==> src/rtl/mips_alu_pkg.sv <==
// Shared MIPS ALU constants: mult/div control sub-states,
// divider counter limits and the datapath word type.
package mips_alu_pkg;

   typedef logic [31:0] word_t;

   localparam logic [5:0] MULT_IDLE = 6'd0;
   localparam logic [5:0] MULT_INIT = 6'd1;
   localparam logic [5:0] MULT_WORK = 6'd2;

   localparam logic [5:0] DIV_IDLE = 6'd0;
   localparam logic [5:0] DIV_INIT = 6'd1;
   localparam logic [5:0] DIV_WORK = 6'd2;

   localparam logic [5:0] DIV_ITER = 6'd32;
   localparam logic [5:0] DIV_DONE = 6'd33;

endpackage

==> src/rtl/division_if.sv <==
// Control-unit <-> divider bundle: sub-state and operands in,
// quotient/remainder, status and iteration count out.
interface division_if;
   import mips_alu_pkg::*;

   logic [5:0] state;
   word_t      lhs;
   word_t      rhs;
   word_t      quotient;
   word_t      remainder;
   logic       endSignal;
   logic       divZero;
   logic [5:0] counter;

   modport master (
      output state, lhs, rhs,
      input  quotient, remainder, endSignal, divZero, counter
   );

   modport slave (
      input  state, lhs, rhs,
      output quotient, remainder, endSignal, divZero, counter
   );

endinterface

==> src/rtl/div_sign_adjust.sv <==
// Conditional two's complement: abs() of operands and
// negation of the final quotient/remainder.
module div_sign_adjust
   import mips_alu_pkg::*;
(
   input  word_t val,
   input  logic  neg,
   output word_t res
);

   assign res = neg ? (~val + 32'd1) : val;

endmodule

==> src/rtl/division.sv <==
// 32-bit restoring shift-subtract divider (LO=quotient, HI=remainder).
// Define DIVISION_SIGNED_EN for signed div; default build is divu.
module division
   import mips_alu_pkg::*;
(
   input  logic Clk,
   input  logic reset,
   division_if.slave bus
);

   word_t      quot;
   word_t      rem;
   word_t      dvd;
   word_t      dvs;
   logic [5:0] cnt;
   logic       dz;
   logic       ends;

   word_t      lhs_mag;
   word_t      rhs_mag;
   word_t      q_fin;
   word_t      r_fin;
   logic [32:0] trial;

`ifdef DIVISION_SIGNED_EN
   logic qneg;
   logic rneg;

   div_sign_adjust u_lhs_abs (.val(bus.lhs), .neg(bus.lhs[31]), .res(lhs_mag));
   div_sign_adjust u_rhs_abs (.val(bus.rhs), .neg(bus.rhs[31]), .res(rhs_mag));
   div_sign_adjust u_q_fix   (.val(quot),    .neg(qneg),        .res(q_fin));
   div_sign_adjust u_r_fix   (.val(rem),     .neg(rneg),        .res(r_fin));

   always_ff @(posedge Clk or posedge reset) begin
      if (reset) begin
         qneg <= 1'b0;
         rneg <= 1'b0;
      end else if (bus.state == DIV_INIT && bus.rhs != 32'd0) begin
         qneg <= bus.lhs[31] ^ bus.rhs[31];
         rneg <= bus.lhs[31];
      end
   end
`else
   assign lhs_mag = bus.lhs;
   assign rhs_mag = bus.rhs;
   assign q_fin   = quot;
   assign r_fin   = rem;
`endif

   // Top bit of the trial result is the borrow: set means restore.
   assign trial = {rem, dvd[31]} - {1'b0, dvs};

   always_ff @(posedge Clk or posedge reset) begin
      if (reset) begin
         quot <= '0;
         rem  <= '0;
         dvd  <= '0;
         dvs  <= '0;
         cnt  <= '0;
         dz   <= 1'b0;
         ends <= 1'b1;
      end else begin
         case (bus.state)
            DIV_IDLE: ends <= 1'b1;
            DIV_INIT: begin
               ends <= 1'b0;
               if (bus.rhs == 32'd0) begin
                  quot <= 32'hFFFF_FFFF;
                  rem  <= bus.lhs;
                  dz   <= 1'b1;
                  cnt  <= DIV_DONE;
               end else begin
                  quot <= '0;
                  rem  <= '0;
                  dvd  <= lhs_mag;
                  dvs  <= rhs_mag;
                  dz   <= 1'b0;
                  cnt  <= '0;
               end
            end
            DIV_WORK: begin
               if (cnt < DIV_ITER) begin
                  if (!trial[32]) begin
                     rem  <= trial[31:0];
                     quot <= {quot[30:0], 1'b1};
                  end else begin
                     rem  <= {rem[30:0], dvd[31]};
                     quot <= {quot[30:0], 1'b0};
                  end
                  dvd  <= {dvd[30:0], 1'b0};
                  cnt  <= cnt + 6'd1;
                  ends <= 1'b0;
               end else if (cnt == DIV_ITER) begin
                  quot <= q_fin;
                  rem  <= r_fin;
                  cnt  <= DIV_DONE;
                  ends <= 1'b1;
               end else begin
                  ends <= 1'b1;
               end
            end
            default: ;
         endcase
      end
   end

   assign bus.quotient  = quot;
   assign bus.remainder = rem;
   assign bus.endSignal = ends;
   assign bus.divZero   = dz;
   assign bus.counter   = cnt;

endmodule

==> src/flat_wrapper.sv <==
// flat-port wrapper written by rule: the top's interface ports become plain ports
module division_flat import mips_alu_pkg::*;
  (Clk, reset, bus_state, bus_lhs, bus_rhs, bus_quotient, bus_remainder, bus_endSignal, bus_divZero, bus_counter);
  division_if bus_i ();
  input  logic Clk;
  input  logic reset;
  input wire logic [$bits(bus_i.state)-1:0] bus_state;
  input wire logic [$bits(bus_i.lhs)-1:0] bus_lhs;
  input wire logic [$bits(bus_i.rhs)-1:0] bus_rhs;
  output wire logic [$bits(bus_i.quotient)-1:0] bus_quotient;
  output wire logic [$bits(bus_i.remainder)-1:0] bus_remainder;
  output wire logic [$bits(bus_i.endSignal)-1:0] bus_endSignal;
  output wire logic [$bits(bus_i.divZero)-1:0] bus_divZero;
  output wire logic [$bits(bus_i.counter)-1:0] bus_counter;
  assign bus_i.state = bus_state;
  assign bus_i.lhs = bus_lhs;
  assign bus_i.rhs = bus_rhs;
  assign bus_quotient = bus_i.quotient;
  assign bus_remainder = bus_i.remainder;
  assign bus_endSignal = bus_i.endSignal;
  assign bus_divZero = bus_i.divZero;
  assign bus_counter = bus_i.counter;
  division u_core (.Clk(Clk), .reset(reset), .bus(bus_i));
endmodule
==> config.mk <==
export PLATFORM = ihp-sg13g2
export DESIGN_NAME = division_flat
export DESIGN_NICKNAME = d
export VERILOG_FILES = /design/src/rtl/mips_alu_pkg.sv /design/src/rtl/division_if.sv /design/src/rtl/div_sign_adjust.sv /design/src/rtl/division.sv /design/src/flat_wrapper.sv
export SDC_FILE = /design/constraint.sdc
export NUM_CORES = 1
export LEC_CHECK = 0
export BUFFER_PORTS_ARGS = -buffer_cell sg13g2_buf_2
export CAP_MARGIN = 10
export CORE_ASPECT_RATIO = 0.7
export CORE_MARGIN = 30
export CORE_UTILIZATION = 47
export CTS_BUF_LIST = sg13g2_buf_16
export DETAILED_ROUTE_END_ITERATION = 7
export PLACE_DENSITY = 0.69
export SLEW_MARGIN = 20
export SYNTH_ARGS = -nofsm -noshare
export SYNTH_HDL_FRONTEND = slang
export SYNTH_SLANG_ARGS = --single-unit
==> constraint.sdc <==
create_clock -name Clk -period 3.7 [get_ports Clk]
set_clock_uncertainty 0.15 [all_clocks]
set_input_delay 0.185 -clock Clk [delete_from_list [all_inputs] [get_ports Clk]]
set_output_delay 0.185 -clock Clk [all_outputs]
set_load 0.02 [all_outputs]
==> ihp-sg13g2_excerpts/config.mk <==
# Excerpt of ihp-sg13g2/config.mk
# The design's config.mk overrides what is set with ?=.
export DONT_USE_CELLS += \
sg13g2_lgcp_1 \
sg13g2_sighold \
sg13g2_slgcp_1 \
sg13g2_dfrbp_2
export IO_PLACER_V ?= Metal2
export IO_PLACER_H ?= Metal3
export MIN_ROUTING_LAYER    ?= Metal2
export MAX_ROUTING_LAYER    ?= Metal5
==> ihp-sg13g2_excerpts/tech.lef <==
# Excerpt of ihp-sg13g2/lef/sg13g2_tech.lef
LAYER Metal1
  TYPE ROUTING ;
  DIRECTION HORIZONTAL ;
  PITCH 0.42 ;
  WIDTH 0.16 ;
END Metal1
LAYER Metal2
  TYPE ROUTING ;
  DIRECTION VERTICAL ;
  PITCH 0.48 ;
  WIDTH 0.20 ;
END Metal2
LAYER Metal3
  TYPE ROUTING ;
  DIRECTION HORIZONTAL ;
  PITCH 0.42 ;
  WIDTH 0.20 ;
END Metal3
LAYER Metal4
  TYPE ROUTING ;
  DIRECTION VERTICAL ;
  PITCH 0.48 ;
  WIDTH 0.20 ;
END Metal4
LAYER Metal5
  TYPE ROUTING ;
  DIRECTION HORIZONTAL ;
  PITCH 0.42 ;
  WIDTH 0.20 ;
END Metal5
# Excerpt of ihp-sg13g2/lef/sg13g2_stdcell.lef
SITE CoreSite
  CLASS CORE ;
  SIZE 0.48 BY 3.78 ;
END CoreSite
==> ihp-sg13g2_excerpts/setRC.tcl <==
# Excerpt of ihp-sg13g2/setRC.tcl
# Resistance in kohm and capacitance in pF, per um of wire. Final timing uses extracted values instead.
set_layer_rc -layer Metal2 -resistance 2.53519E-03 -capacitance 1.69121E-04
set_layer_rc -layer Metal3 -resistance 1.54329E-03 -capacitance 1.82832E-04
set_layer_rc -layer Metal4 -resistance 6.31424E-04 -capacitance 1.66454E-04
set_layer_rc -layer Metal5 -resistance 6.84051E-04 -capacitance 8.57431E-05
set_wire_rc -signal -resistance 2.07259E-03 -capacitance 1.73072E-04
set_wire_rc -clock -resistance 2.48603E-03 -capacitance 1.44812E-04
==> ihp-sg13g2_excerpts/cells.lib <==
/* Parts of the Liberty data used for synthesis and timing (excerpt, values as in the source). It
   holds, for a selection of cell families, the type with the most instances after synthesis of run
   1. Some cells of the worst setup path after layout of run 1 are included. Some of that path's
   arcs have their delay table, with only the index points near the path's slews and loads. Of an
   arc's conditions, only those that set its delay on the path are kept. Everything else is left
   out. */
/* ihp-sg13g2/lib/sg13g2_stdcell_typ_1p20V_25C.lib */
library (sg13g2_stdcell_typ_1p20V_25C) {
  delay_model : table_lookup;
  capacitive_load_unit (1,pf);
  leakage_power_unit : "1pW";
  time_unit : "1ns";
  voltage_unit : "1V";
  nom_temperature : 25;
  nom_voltage : 1.2;
  operating_conditions (sg13g2_stdcell_typ_1p20V_25C) {
    process : 1;
    temperature : 25;
    voltage : 1.2;
  }
  lu_table_template (TIMING_DELAY_7x7ds1) {
    variable_1 : input_net_transition;
    variable_2 : total_output_net_capacitance;
  }
  cell (sg13g2_a21oi_1) {
    area : 9.072;
    cell_leakage_power : 114.477;
    pin (Y) {
      direction : "output";
      function : "!((A1*A2)+B1)";
      max_capacitance : 0.3;
    }
    pin (A1) {
      direction : "input";
      capacitance : 0.00301392;
    }
    pin (A2) {
      direction : "input";
      capacitance : 0.00304949;
    }
    pin (B1) {
      direction : "input";
      capacitance : 0.00287829;
    }
  }
  cell (sg13g2_a21oi_2) {
    area : 14.5152;
    pin (Y) {
      direction : "output";
      function : "!((A1*A2)+B1)";
      max_capacitance : 0.6;
      timing () {
        related_pin : "B1";
        timing_sense : negative_unate;
        timing_type : combinational;
        when : "(A1 * !A2)";
        cell_fall (TIMING_DELAY_7x7ds1) {
          index_1 ("0.0186, 0.0966");
          index_2 ("0.001, 0.0468");
          values ( \
            "0.0200406, 0.0739098", \
            "0.0394624, 0.119988" \
          );
        }
      }
    }
    pin (A1) {
      direction : "input";
      capacitance : 0.00581304;
    }
    pin (A2) {
      direction : "input";
      capacitance : 0.00608028;
    }
    pin (B1) {
      direction : "input";
      capacitance : 0.00564011;
    }
  }
  cell (sg13g2_buf_2) {
    area : 9.072;
    pin (X) {
      direction : "output";
      function : "A";
      max_capacitance : 0.6;
      timing () {
        related_pin : "A";
        timing_sense : positive_unate;
        timing_type : combinational;
        cell_rise (TIMING_DELAY_7x7ds1) {
          index_1 ("0.0186, 0.0966, 0.174, 0.3294, 0.6408");
          index_2 ("0.001, 0.0468");
          values ( \
            "0.0560683, 0.126202", \
            "0.0935084, 0.164723", \
            "0.117733, 0.190429", \
            "0.152792, 0.229717", \
            "0.200937, 0.287749" \
          );
        }
      }
    }
    pin (A) {
      direction : "input";
      capacitance : 0.00261926;
    }
  }
  cell (sg13g2_dfrbpq_1) {
    area : 48.9888;
    cell_leakage_power : 510.516;
    pin (Q) {
      direction : "output";
      function : "IQ";
      max_capacitance : 0.3;
    }
    pin (CLK) {
      direction : "input";
      capacitance : 0.00276968;
    }
    pin (D) {
      direction : "input";
      capacitance : 0.00141962;
    }
    pin (RESET_B) {
      direction : "input";
      capacitance : 0.00508666;
    }
    ff (IQ,IQN) {
      clear : "RESET_B'";
      clocked_on : "CLK";
      next_state : "D";
    }
  }
  cell (sg13g2_nand2_1) {
    area : 7.2576;
    cell_leakage_power : 81.2456;
    pin (Y) {
      direction : "output";
      function : "!(A*B)";
      max_capacitance : 0.3;
    }
    pin (A) {
      direction : "input";
      capacitance : 0.00288593;
    }
    pin (B) {
      direction : "input";
      capacitance : 0.00297812;
    }
  }
  cell (sg13g2_nor2_1) {
    area : 7.2576;
    cell_leakage_power : 82.9235;
    pin (Y) {
      direction : "output";
      function : "!(A+B)";
      max_capacitance : 0.3;
    }
    pin (A) {
      direction : "input";
      capacitance : 0.00304068;
    }
    pin (B) {
      direction : "input";
      capacitance : 0.00291906;
    }
  }
  cell (sg13g2_nor4_2) {
    area : 21.7728;
    pin (Y) {
      direction : "output";
      function : "!(A+B+C+D)";
      max_capacitance : 0.6;
      timing () {
        related_pin : "A";
        timing_sense : negative_unate;
        timing_type : combinational;
        cell_rise (TIMING_DELAY_7x7ds1) {
          index_1 ("0.0186, 0.0966, 0.174, 0.3294");
          index_2 ("0.001, 0.0468, 0.078");
          values ( \
            "0.111204, 0.386114, 0.570494", \
            "0.13666, 0.41212, 0.597162", \
            "0.153314, 0.431654, 0.616906", \
            "0.175937, 0.465974, 0.651832" \
          );
        }
      }
    }
    pin (A) {
      direction : "input";
      capacitance : 0.00575888;
    }
    pin (B) {
      direction : "input";
      capacitance : 0.00571716;
    }
    pin (C) {
      direction : "input";
      capacitance : 0.00567206;
    }
    pin (D) {
      direction : "input";
      capacitance : 0.00553397;
    }
  }
  cell (sg13g2_o21ai_1) {
    area : 9.072;
    cell_leakage_power : 126.64;
    pin (Y) {
      direction : "output";
      function : "!((A1+A2)*B1)";
      max_capacitance : 0.3;
    }
    pin (A1) {
      direction : "input";
      capacitance : 0.00337155;
    }
    pin (A2) {
      direction : "input";
      capacitance : 0.0033406;
    }
    pin (B1) {
      direction : "input";
      capacitance : 0.00320963;
    }
  }
  cell (sg13g2_or3_1) {
    area : 12.7008;
    pin (X) {
      direction : "output";
      function : "(A+B+C)";
      max_capacitance : 0.3;
      timing () {
        related_pin : "A";
        timing_sense : positive_unate;
        timing_type : combinational;
        cell_rise (TIMING_DELAY_7x7ds1) {
          index_1 ("0.0186, 0.0966");
          index_2 ("0.001, 0.0234");
          values ( \
            "0.0645564, 0.132197", \
            "0.105442, 0.173477" \
          );
        }
      }
    }
    pin (A) {
      direction : "input";
      capacitance : 0.00259423;
    }
    pin (B) {
      direction : "input";
      capacitance : 0.00252763;
    }
    pin (C) {
      direction : "input";
      capacitance : 0.00240308;
    }
  }
}
Cells and area after synthesis of run 1, for the excerpt's cell types
- instances and area (library cell ; number ; area of all instances (µm²)):
    dfrbpq_1 ; 136 ; 6662.5
    a21oi_1 ; 126 ; 1143.1
    nand2_1 ; 78 ; 566.1
    nor2_1 ; 78 ; 566.1
    o21ai_1 ; 76 ; 689.5
    buf_2 ; 10 ; 90.7
    or3_1 ; 6 ; 76.2
    nor4_2 ; 3 ; 65.3
    a21oi_2 ; 2 ; 29.0
    other types (27) ; 512 ; 5830.9
    all cells ; 1027 ; 15719.4

Slew, load and delay along the final worst setup path of run 1
Extracted parasitics: loads include the wires, and delays are computed at the effective capacitance, not at the whole load.
- kind: reg-to-reg
- launch clock arrival: 0.2814 ns
- arc by arc (library cell ; pins ; edges ; input wire delay (ns) ; input transition (ns) ; fanout ; load capacitance (pF) ; cell delay (ns) ; arrival at the output (ns)):
    dfrbpq_1 ; CLK->Q ; rise->rise ; 0.0000 ; 0.0199 ; 5 ; 0.0184 ; 0.2076 ; 0.4890
    buf_1 ; A->X ; rise->rise ; 0.0002 ; 0.0823 ; 6 ; 0.0258 ; 0.1495 ; 0.6386
    xnor2_1 ; B->Y ; rise->rise ; 0.0002 ; 0.1113 ; 1 ; 0.0048 ; 0.1160 ; 0.7548
    nand4_1 ; A->Y ; rise->fall ; 0.0000 ; 0.0818 ; 2 ; 0.0158 ; 0.2006 ; 0.9554
    nor4_2 ; A->Y ; fall->rise ; 0.0003 ; 0.2042 ; 2 ; 0.0094 ; 0.2088 ; 1.1645
    nand4_1 ; A->Y ; rise->fall ; 0.0001 ; 0.1435 ; 1 ; 0.0039 ; 0.1196 ; 1.2842
    a21o_2 ; B1->X ; fall->fall ; 0.0000 ; 0.0971 ; 4 ; 0.0249 ; 0.1901 ; 1.4744
    nand3_1 ; A->Y ; fall->rise ; 0.0009 ; 0.0636 ; 1 ; 0.0037 ; 0.0484 ; 1.5236
    and4_1 ; C->X ; rise->rise ; 0.0000 ; 0.0614 ; 5 ; 0.0268 ; 0.2442 ; 1.7679
    a21o_2 ; A2->X ; rise->rise ; 0.0002 ; 0.1263 ; 2 ; 0.0123 ; 0.1533 ; 1.9214
    a21oi_2 ; B1->Y ; rise->fall ; 0.0001 ; 0.0430 ; 1 ; 0.0065 ; 0.0336 ; 1.9550
    nor4_2 ; A->Y ; fall->rise ; 0.0000 ; 0.0454 ; 8 ; 0.0515 ; 0.4224 ; 2.3775
    buf_2 ; A->X ; rise->rise ; 0.0015 ; 0.4725 ; 8 ; 0.0350 ; 0.2351 ; 2.6141
    buf_2 ; A->X ; rise->rise ; 0.0005 ; 0.0908 ; 6 ; 0.0300 ; 0.1355 ; 2.7500
    buf_1 ; A->X ; rise->rise ; 0.0001 ; 0.0716 ; 5 ; 0.0193 ; 0.1260 ; 2.8762
    or3_1 ; A->X ; rise->rise ; 0.0002 ; 0.0864 ; 1 ; 0.0054 ; 0.1133 ; 2.9898
    and3_1 ; A->X ; rise->rise ; 0.0001 ; 0.0350 ; 1 ; 0.0033 ; 0.1044 ; 3.0942
- data arrival time: 3.0942 ns
- required time: 3.7156 ns
- slack: 0.6214 ns

==> results by group, run 1 <==
Drt
  – Wire per inst: 29.4 µm
  – DRC violation count after routing: 0
  – DR pass1 iterations: 5
  – DR vias/cell: 6.38
  – Iter 0 DRT Violations: 392
  – Antenna-violating nets left: 0
  – Wire length on Metal2: 19.4 mm
  – Vias: 8345
  – Metal3 WL post-DR: 17.9 mm
  – Routed WL: 38.4 mm
  – WL Metal4: 1.11 mm

Place
  – Routability cong.: 0.546
  – DPL Wire Length: 30.2 mm
  – Placed inst area: 0.0168 mm²
  – # port buffers: 143
  – Placed Cells: 1193

Timing
  – Max-fanout violation count: 1
  – Tmin final: 3.08 ns
  – Tcrit/Tclk final: 0.832
  – Endpoints failing hold: 0
  – Final setup viols: 0
  – RSZ-0062 raised after global routing: false
  – Slew headroom: 0.812
  – Actual slew at the worst max-slew pin: 0.473 ns
  – Final Max Slew Viols: 0
  – Setup TNS: 0 ns
  – Peak Freq: 325 MHz

Job
  – Max-cap violations: 0

Worst hold path
  – Worst hold path cell count: 4
  – Hold WC Path Type: in2reg
  – HP Start: bus_lhs[12]

Pwr
  – P per Cell Area: 342 mW/mm²
  – VDD IR max: 6160 µV
  – Tot Pwr: 6.86 mW
  – Leak: 963 nW

Worst setup path
  – CP max stage cell: nor4_2
  – Crit Path Category: reg2reg
  – CP max FO: 8
  – CP bufs+invs: 4
  – CP cell instances: buf_1 > xnor2_1 > nand4_1 > nor4_2 > nand4_1 > a21o_2 > nand3_1 > and4_1 > a21o_2 > a21oi_2 > nor4_2 > buf_2 > buf_2 > buf_1 > or3_1 > and3_1
  – CP Capture Type: register
  – Worst Setup SP: u_core.bus.remainder[19]
  – Crit path DAT: 3.09 ns
  – Worst EP required: 3.72 ns
  – Top Family by Delay on Critical Path: simple AND/OR/NAND/NOR gates
  – WP depth: 16
  – Critical path's largest stage delay: 0.42 ns
  – Reg2Reg Launch Point: u_core.bus.remainder[19]
  – Critical Path Source Type: register
  – Reg2Reg Depth: 16

Clock tree
  – CTS tree: done
  – Postcts setup bufs: 0
  – CTS H-Tree Depth: 5
  – CTS Buf Count: 49
  – Clock latency at the later pin of the worst-skew pair: 0.29 ns
  – Clock Pin Slew Worst Setup and Hold Paths: 0.02 ns
  – Root Driver: buf_16
  – Maximum clock path buffer count: 3
  – CTS Sinks: 136

Finish
  – Fill cells: 1712
  – Synthesis-to-finish area growth: 27.5%
  – Layout Cells excl Fill: 1308
  – Design Area, Final: 0.0200 mm²
  – Layout cell share with drive strength beyond 1: 0.160
  – Final net count: 1374
  – Antenna diode count: 0

Logic synthesis
  – Synth area leaders: dfrbpq_1, a21oi_1, mux2_1, o21ai_1, nand2_1
  – Synth warn: 1
  – Post-synth top flop: dfrbpq_1
  – Post-synthesis cell type count: 36
  – Post-synth top cells: dfrbpq_1, a21oi_1, nand2_1, nor2_1, o21ai_1
  – Netlist Area Pre-Place: 0.0157 mm²
  – Post-Syn Instances: 1027
  – Dominant cell type by area after synthesis: dfrbpq_1
  – Register area share after synthesis: 0.424
  – Share of the synthesized area in the top cell type: 0.424
  – Synth Register Bits: 136
  – Count leader, synth: dfrbpq_1
  – Mapped Avg Cell Area: 15.3 µm²
  – Syn nets: 1099

Run status
  – Failing checks: fanout limit
  – Outcome: complete, but fails checks

Die
  – Core outline area: 0.0329 mm²
  – Die area: 0.0593 mm²
  – Starting Density: 0.477
  – Vert. Die Dim: 213 µm
  – N_taps: 0
  – Die W: 279 µm
  – I/O pin count: 144
  – FP Rows: 40

Global route
  – GRT overflow: 0
  – Vias in the first global route: 8515
  – First-pass GRT wire length: 58.8 mm
  – Initial antenna violation count: 0
  – Pin count of the biggest net entering global routing: 17
  – Total GRT Usage: 0.0855
## layout by cell type, fill, tap and decap left out, types with 10 or more instances in the layout
cell           instances
mux2_1                45
a22oi_1               15
or4_1                 15
dfrbpq_1             136
inv_1                 38
nand3_1               45
and3_1                22
and2_1                60
nand2b_1              25
a21o_1                10
buf_2                145
nor3_1                22
nor2_1                78
buf_16                49
nor2b_1               36
nand4_1               11
buf_1                112
dlygate4sd3_1         58
xnor2_1               30
o21ai_1               76
a221oi_1              25
nor4_1                14
a21oi_1              126
nand2_1               78
## power by group
group	switching, mW	internal, mW
logic	0.940	0.750
clock network	0.640	1.92
registers	0.225	2.38
total	1.81	5.05
## timing repair
action,4_1_cts,5_1_grt
resized for setup,0,0
hold buffers,58,0
endpoints found under the hold margin,59,0
## metrics by stage
| step | util | worst slack (ns) | hold WS [ns] |
|---|---|---|---|
| 5_1_grt | 0.608 | 0.422 | 0.0249 |
| 2_1_floorplan | - | 0.835 | 0.115 |
| 6_report | 0.608 | 0.621 | 0.0491 |
| 3_5_place_dp | 0.511 | 0.655 | 0.127 |
| 3_3_place_gp | 0.511 | 0.802 | 0.129 |
| 4_1_cts | 0.608 | 0.636 | 0.00407 |
## tightest hold or removal path, stage by stage
cell,delay (ns)
buf_2,0.06
and2_1,0.09
a21oi_1,0.05
a21oi_1,0.06
## final cells by class
class | instances | area, µm² | area share
clock buffer | 49 | 2220 | 0.111
clock inverter | 8 | 43.5 | 0.00217
inverter | 30 | 163 | 0.00814
timing repair buffer | 315 | 3080 | 0.153
multi-input combinational | 770 | 7880 | 0.393
sequential | 136 | 6660 | 0.332
## per-layer routing
metal   vias to the layer above  global-route usage  part of all wire
Metal5                        -                   0           0.00052
Metal4                        2             0.00124             0.029
Metal2                     3887               0.201              0.51
Metal3                      198               0.145              0.46
Metal1                     4258                   -                 -
## path summary, 6_finish.rpt
check | endpoint | slack (ns)
worst max-delay path | u_core.bus.remainder[16] | 0.62
worst min-delay path | u_core.dvd[12] | 0.05
worst max register to register | u_core.bus.remainder[16] | 0.62
worst min register to register | u_core.bus.quotient[31] | 0.13
max in group asynchronous | u_core.bus.remainder[25] | 2.32
min in group asynchronous | u_core.bus.quotient[10] | 0.20
## state kept, by name, indices dropped and copies added (netlist names)
signal and count:
u_core.dvd 32, u_core.bus.divZero 1, u_core.dvs 32, u_core.bus.remainder 32, u_core.bus.counter 6, u_core.bus.endSignal 1, u_core.bus.quotient 32
## cells by family after synthesis
| logic type | synth area share |
|---|---|
| AOI/OAI and AO/OA | 0.162 |
| DFF | 0.424 |
| buffers and inverters | 0.0748 |
| xor gates and xnor gates | 0.0323 |
| muxes | 0.0557 |
| and+or+nand+nor | 0.252 |
No activity file was read; power rests on OpenSTA's default activity.
==> run 2, diff against run 1 <==
- clock period: 3.7 -> 3.2 ns (I/O delays scaled with it)
==> results by group, run 2 (same netlist as run 1, synthesis figures left out) <==
Pwr
  – P per Cell Area: 400 mW/mm² (+17%)
  – Clock share of power: 0.369 (-0.004)
  – Switching share of power: 0.267 (+0.00395)
  – Leak: 954 nW (-0.96%)
  – NetSw: 2.16 mW (+20%)
  – VDD IR max: 9350 µV (+52%)
  – Int Pwr: 5.93 mW (+17%)
  – Sequential Power Share: 0.373 (-0.007)
  – Combinational cell fraction of total power: 0.258 (+0.012)

Worst setup path
  – Critical Path Source Type: register
  – CP Capture Type: register
  – Crit path DAT: 2.88 ns (-0.21 ns)
  – Worst reg2reg setup slack: 0.34 ns (-0.29 ns)
  – Worst EP required: 3.22 ns (-0.50 ns)
  – CP max FO: 8 (unchanged)
  – Crit Path Category: reg2reg

Clock tree
  – Clock latency at the later pin of the worst-skew pair: 0.29 ns (about the same)
  – Gates resized, CTS repair: 0 (unchanged)
  – CTS H-Tree Depth: 5 (unchanged)
  – Clock Pin Slew Worst Setup and Hold Paths: 0.02 ns (about the same)
  – CTS Sinks: 136 (unchanged)
  – Maximum clock path buffer count: 3 (unchanged)
  – CTS tree: done
  – Root Driver: buf_16
  – CTS Buf Count: 49 (unchanged)

Global route
  – GRT overflow: 0 (unchanged)
  – Total GRT Usage: 0.0871 (+0.00166)
  – First-pass GRT wire length: 59.8 mm (+1.7%)
  – Vias in the first global route: 8561 (+0.54%)
  – Initial antenna violation count: 0 (unchanged)
  – Pin count of the biggest net entering global routing: 17 (unchanged)

Timing
  – Setup TNS: 0 ns (unchanged)
  – RSZ-0062 raised after global routing: false
  – Peak Freq: 349 MHz (+7.5%)
  – Slew headroom: 0.824 (+0.0120)
  – Tcrit/Tclk final: 0.895 (+0.0630)
  – Actual slew at the worst max-slew pin: 0.442 ns (-0.0301 ns)
  – Final Max Slew Viols: 0 (unchanged)
  – Endpoints failing hold: 0 (unchanged)
  – Tmin final: 2.86 ns (-0.214 ns)
  – Final setup viols: 0 (unchanged)
  – Hold Slack: 0.0383 ns (-0.0108 ns)
  – Max-fanout violation count: 1 (unchanged)

Finish
  – Antenna diode count: 0 (unchanged)
  – Synthesis-to-finish area growth: 28.6%
  – Final net count: 1386 (+0.87%)
  – Most frequent cells in the layout: buf_2, dfrbpq_1, a21oi_1
  – Layout cell share with drive strength beyond 1: 0.162 (+0.00234)
  – Commonest non-fill, non-tap cell in the layout: buf_2

Place
  – # port buffers: 143 (unchanged)
  – Routability cong.: 0.541 (-0.84%)
  – DPL Wire Length: 30.7 mm (+1.8%)

Die
  – Starting Density: 0.477 (unchanged)
  – Die W: 279 µm (unchanged)
  – I/O pin count: 144 (unchanged)
  – Die area: 0.0593 mm² (unchanged)
  – Vert. Die Dim: 213 µm (unchanged)
  – Core outline area: 0.0329 mm² (unchanged)
  – FP Rows: 40 (unchanged)
  – N_taps: 0 (unchanged)

Drt
  – Routed WL: 39.7 mm (+3.3%)
  – DR vias/cell: 6.36 (-0.39%)
  – Iter 0 DRT Violations: 426 (+8.7%)
  – Metal3 WL post-DR: 17.9 mm (+0.30%)
  – Vias: 8389 (+0.53%)
  – DR pass1 iterations: 4 (-1)
  – Wire per inst: 30.1 µm (+2.4%)
  – Antenna-violating nets left: 0 (unchanged)
  – DRC violation count after routing: 0 (unchanged)
  – Wire length on Metal2: 20.9 mm (+7.3%)
  – DR top layer: Metal4
  – WL Metal4: 934 µm (-16%)

Job
  – Max-cap violations: 0 (unchanged)

Run status
  – Outcome: complete, but fails checks
  – Failing checks: fanout limit

Worst hold path
  – Hold WC Path Type: in2reg
## run 2: area by class of cell
type / count / area [µm²]
inverter: 30 / 163
clock inverter: 8 / 43.5
multi-input combinational: 770 / 7880
timing repair buffer: 327 / 3240
fill: 1707 / 12700
clock buffer: 49 / 2220
sequential: 136 / 6660
## run 2: stage by stage
| step | util | instances | setup slack, ns | cell area, µm² | total power [mW] |
|---|---|---|---|---|---|
| after global placement | 0.513 | 1196 | 0.400 | 16900 | 4.97 |
| after detailed placement | 0.513 | 1197 | 0.178 | 16900 | 5.02 |
| after global routing | 0.613 | 1320 | 0.105 | 20200 | 8.43 |
| after floorplan | - | 1027 | 0.360 | 15700 | 4.63 |
| final | 0.613 | 1320 | 0.336 | 20200 | 8.09 |
| after CTS | 0.612 | 1316 | 0.0779 | 20200 | 8.08 |
## run 2: layer usage
layer / vias up / GRT usage
Metal3: 181 / 0.143
Metal2: 3937 / 0.212
Metal1: 4271 / -
Metal4: 0 / 0.00109
Metal5: - / 0
## run 2: repair_timing
item,CTS,global route
endpoints found under the hold margin,66,0
endpoints found under the setup margin,0,13
setup buffers,0,4
hold buffers,62,0
## run 2: worst max-delay path, stage by stage (launching register included)
cell and delay, ns:
dfrbpq_1 0.24, nand2b_1 0.15, nand4_1 0.15, nor3_1 0.29, o21ai_1 0.17, a21o_2 0.20, nand3_1 0.05, and4_1 0.24
a21o_2 0.15, a21oi_2 0.04, nor4_2 0.11, buf_2 0.15, buf_8 0.09, buf_1 0.15, buf_1 0.17, nand3b_1 0.11
and4_1 0.15
## run 2: power by group through the flow
stage | sequential [mW] | combinational, mW | clock [mW]
after detailed placement | 3.03 | 1.99 | 0
after CTS | 3.02 | 2.06 | 3.00
after global placement | 3.02 | 1.95 | 0
final | 3.02 | 2.09 | 2.99
after floorplan | 3.00 | 1.63 | 0
after global routing | 3.06 | 2.29 | 3.08
## run 2: path summary, 6_finish.rpt
check                                   startpoint                       end  cells after the start
max reg2reg                u_core.bus.remainder[8]  u_core.bus.remainder[20]                     16
max                        u_core.bus.remainder[8]  u_core.bus.remainder[20]                     16
min reg2reg                u_core.bus.quotient[31]   u_core.bus.quotient[31]                      2
max in group asynchronous                    reset  u_core.bus.remainder[27]                      5
min in group asynchronous                    reset    u_core.bus.quotient[4]                      2
min                                     bus_lhs[5]             u_core.dvd[5]                      4
==> run 3, diff against run 2 <==
- CORE_ASPECT_RATIO: 0.7 -> not set
- CORE_UTILIZATION: 47 -> 25
- PLACE_DENSITY: 0.69 -> not set
==> results by group, run 3 (same netlist as run 1, synthesis figures left out) <==
Die
  – I/O pin count: 144 (unchanged)
  – Starting Density: 0.252 (-0.225)
  – Vert. Die Dim: 311 µm (+46%)
  – FP Rows: 66 (+65%)
  – Core outline area: 0.0624 mm² (+89%)
  – Die area: 0.0966 mm² (+63%)
  – N_taps: 0 (unchanged)
  – Die W: 311 µm (+12%)

Worst setup path
  – CP Capture Type: register
  – Crit path DAT: 2.98 ns (+0.10 ns)
  – Critical Path Source Type: register
  – CP max FO: 8 (unchanged)
  – Worst EP required: 3.22 ns (about the same)
  – Crit Path Category: reg2reg

Timing
  – Final setup viols: 0 (unchanged)
  – Final Max Slew Viols: 0 (unchanged)
  – Setup TNS: 0 ns (unchanged)
  – Setup slack after layout: 0.239 ns (-0.0962 ns)
  – Max-fanout violation count: 1 (unchanged)
  – Tcrit/Tclk final: 0.925 (+0.0301)
  – Actual slew at the worst max-slew pin: 0.494 ns (+0.0515 ns)
  – Slew headroom: 0.803 (-0.0205)
  – Peak Freq: 338 MHz (-3.3%)
  – Endpoints failing hold: 0 (unchanged)
  – RSZ-0062 raised after global routing: false
  – Tmin final: 2.96 ns (+0.0962 ns)

Drt
  – DRC violation count after routing: 0 (unchanged)
  – Iter 0 DRT Violations: 557 (+31%)
  – Wire per inst: 33.0 µm (+9.7%)
  – DR pass1 iterations: 5 (+1)
  – DR vias/cell: 6.39 (+0.47%)
  – Antenna-violating nets left: 0 (unchanged)
  – Routed WL: 43.2 mm (+8.8%)
  – Vias: 8358 (-0.37%)

Finish
  – Final core occ: 0.322 (-0.292)
  – Most frequent cells in the layout: buf_2, dfrbpq_1, a21oi_1
  – Final net count: 1375 (-0.79%)
  – Synthesis-to-finish area growth: 27.7%
  – Fill cells: 4122 (+140%)
  – Layout cell share with drive strength beyond 1: 0.164 (+0.00213)
  – Layout Cells excl Fill: 1309 (-0.83%)
  – Commonest non-fill, non-tap cell in the layout: buf_2
  – Antenna diode count: 0 (unchanged)

Clock tree
  – Postcts setup bufs: 0 (unchanged)
  – CTS H-Tree Depth: 5 (unchanged)
  – CTS tree: done
  – Maximum clock path buffer count: 3 (unchanged)
  – Clock Pin Slew Worst Setup and Hold Paths: 0.02 ns (about the same)
  – Root Driver: buf_16
  – CTS Sinks: 136 (unchanged)
  – CTS Buf Count: 49 (unchanged)
  – Clock latency at the later pin of the worst-skew pair: 0.28 ns (about the same)

Pwr
  – Tot Pwr: 8.02 mW (-0.85%)
  – VDD IR max: 10800 µV (+16%)
  – P per Cell Area: 400 mW/mm² (-0.22%)
  – Leak: 2780 nW (+190%)

Place
  – Worst slack at placement: 0.332 ns (+0.155 ns)
  – Placed Cells: 1193 (-0.33%)
  – DPL Wire Length: 34.5 mm (+12%)
  – Routability cong.: 0.513 (-5.3%)
  – # port buffers: 143 (unchanged)

Global route
  – Total GRT Usage: 0.0581 (-0.0290)
  – GRT overflow: 0 (unchanged)
  – Pin count of the biggest net entering global routing: 17 (unchanged)
  – Vias in the first global route: 8667 (+1.2%)
  – Initial antenna violation count: 0 (unchanged)
  – First-pass GRT wire length: 64.7 mm (+8.2%)

Run status
  – Outcome: complete, but fails checks
  – Failing checks: fanout limit

Job
  – Max-cap violations: 0 (unchanged)

Worst hold path
  – Hold WC Path Type: in2reg
[run 3: cell type report]
cell class	count	area, µm²	area share
clock inverter	8	43.5	0.00217
sequential	136	6660	0.332
timing repair buffer	316	3110	0.155
clock buffer	49	2220	0.111
multi-input combinational	770	7880	0.392
inverter	30	163	0.00813
[run 3: worst max-delay path: stages (launching register included)]
cell and delay [ns]:
dfrbpq_1 0.25, nand2b_1 0.12, nand3_1 0.16, nor3_1 0.24, nand4_1 0.19, a21o_2 0.19, nand3_1 0.05, and4_1 0.26
a21o_2 0.16, a21oi_2 0.03, nor4_2 0.44, buf_2 0.24, buf_1 0.16, nand3b_1 0.11, and4_1 0.10
[run 3: per-layer routing]
metal   wire length [µm]  GRT usage  up-vias
Metal1                 -          -     4251
Metal2             23900      0.150     3935
Metal3             18300     0.0885      168
Metal4              1000   0.000393        4
Metal5                28          0        -
[run 3: final timing paths]
kind / startpoint / endpoint / slack (ns) / cells after the start
min in group asynchronous: reset / u_core.dvd[8] / 0.08 / 2
worst min register to register: u_core.bus.quotient[31] / u_core.bus.quotient[31] / 0.13 / 2
max in group asynchronous: reset / u_core.bus.quotient[24] / 1.99 / 5
worst min-delay path: bus_lhs[30] / u_core.dvd[30] / 0.03 / 4
worst max register to register: u_core.bus.remainder[13] / u_core.bus.remainder[20] / 0.24 / 14
worst max-delay path: u_core.bus.remainder[13] / u_core.bus.remainder[20] / 0.24 / 14
[run 3: per-stage QoR]
stage | hold WS [ns] | cell area, µm²
6_report | 0.0345 | 20100
5_1_grt | 0.0148 | 20100
4_1_cts | 0.00234 | 20100
3_5_place_dp | 0.128 | 16900
3_3_place_gp | 0.124 | 16900
2_1_floorplan | 0.115 | 15700
[run 3: what timing repair did]
action / in CTS / in global routing
hold buffers: 59 / 0
resized for setup: 0 / 0
endpoints found under the hold margin: 64 / 0
[run 3: where the power goes]
part	internal, mW	switching (mW)	total (mW)
Clock	2.22	0.775	3.00
Sequential	2.76	0.268	3.02
Combinational	0.879	1.12	2.00
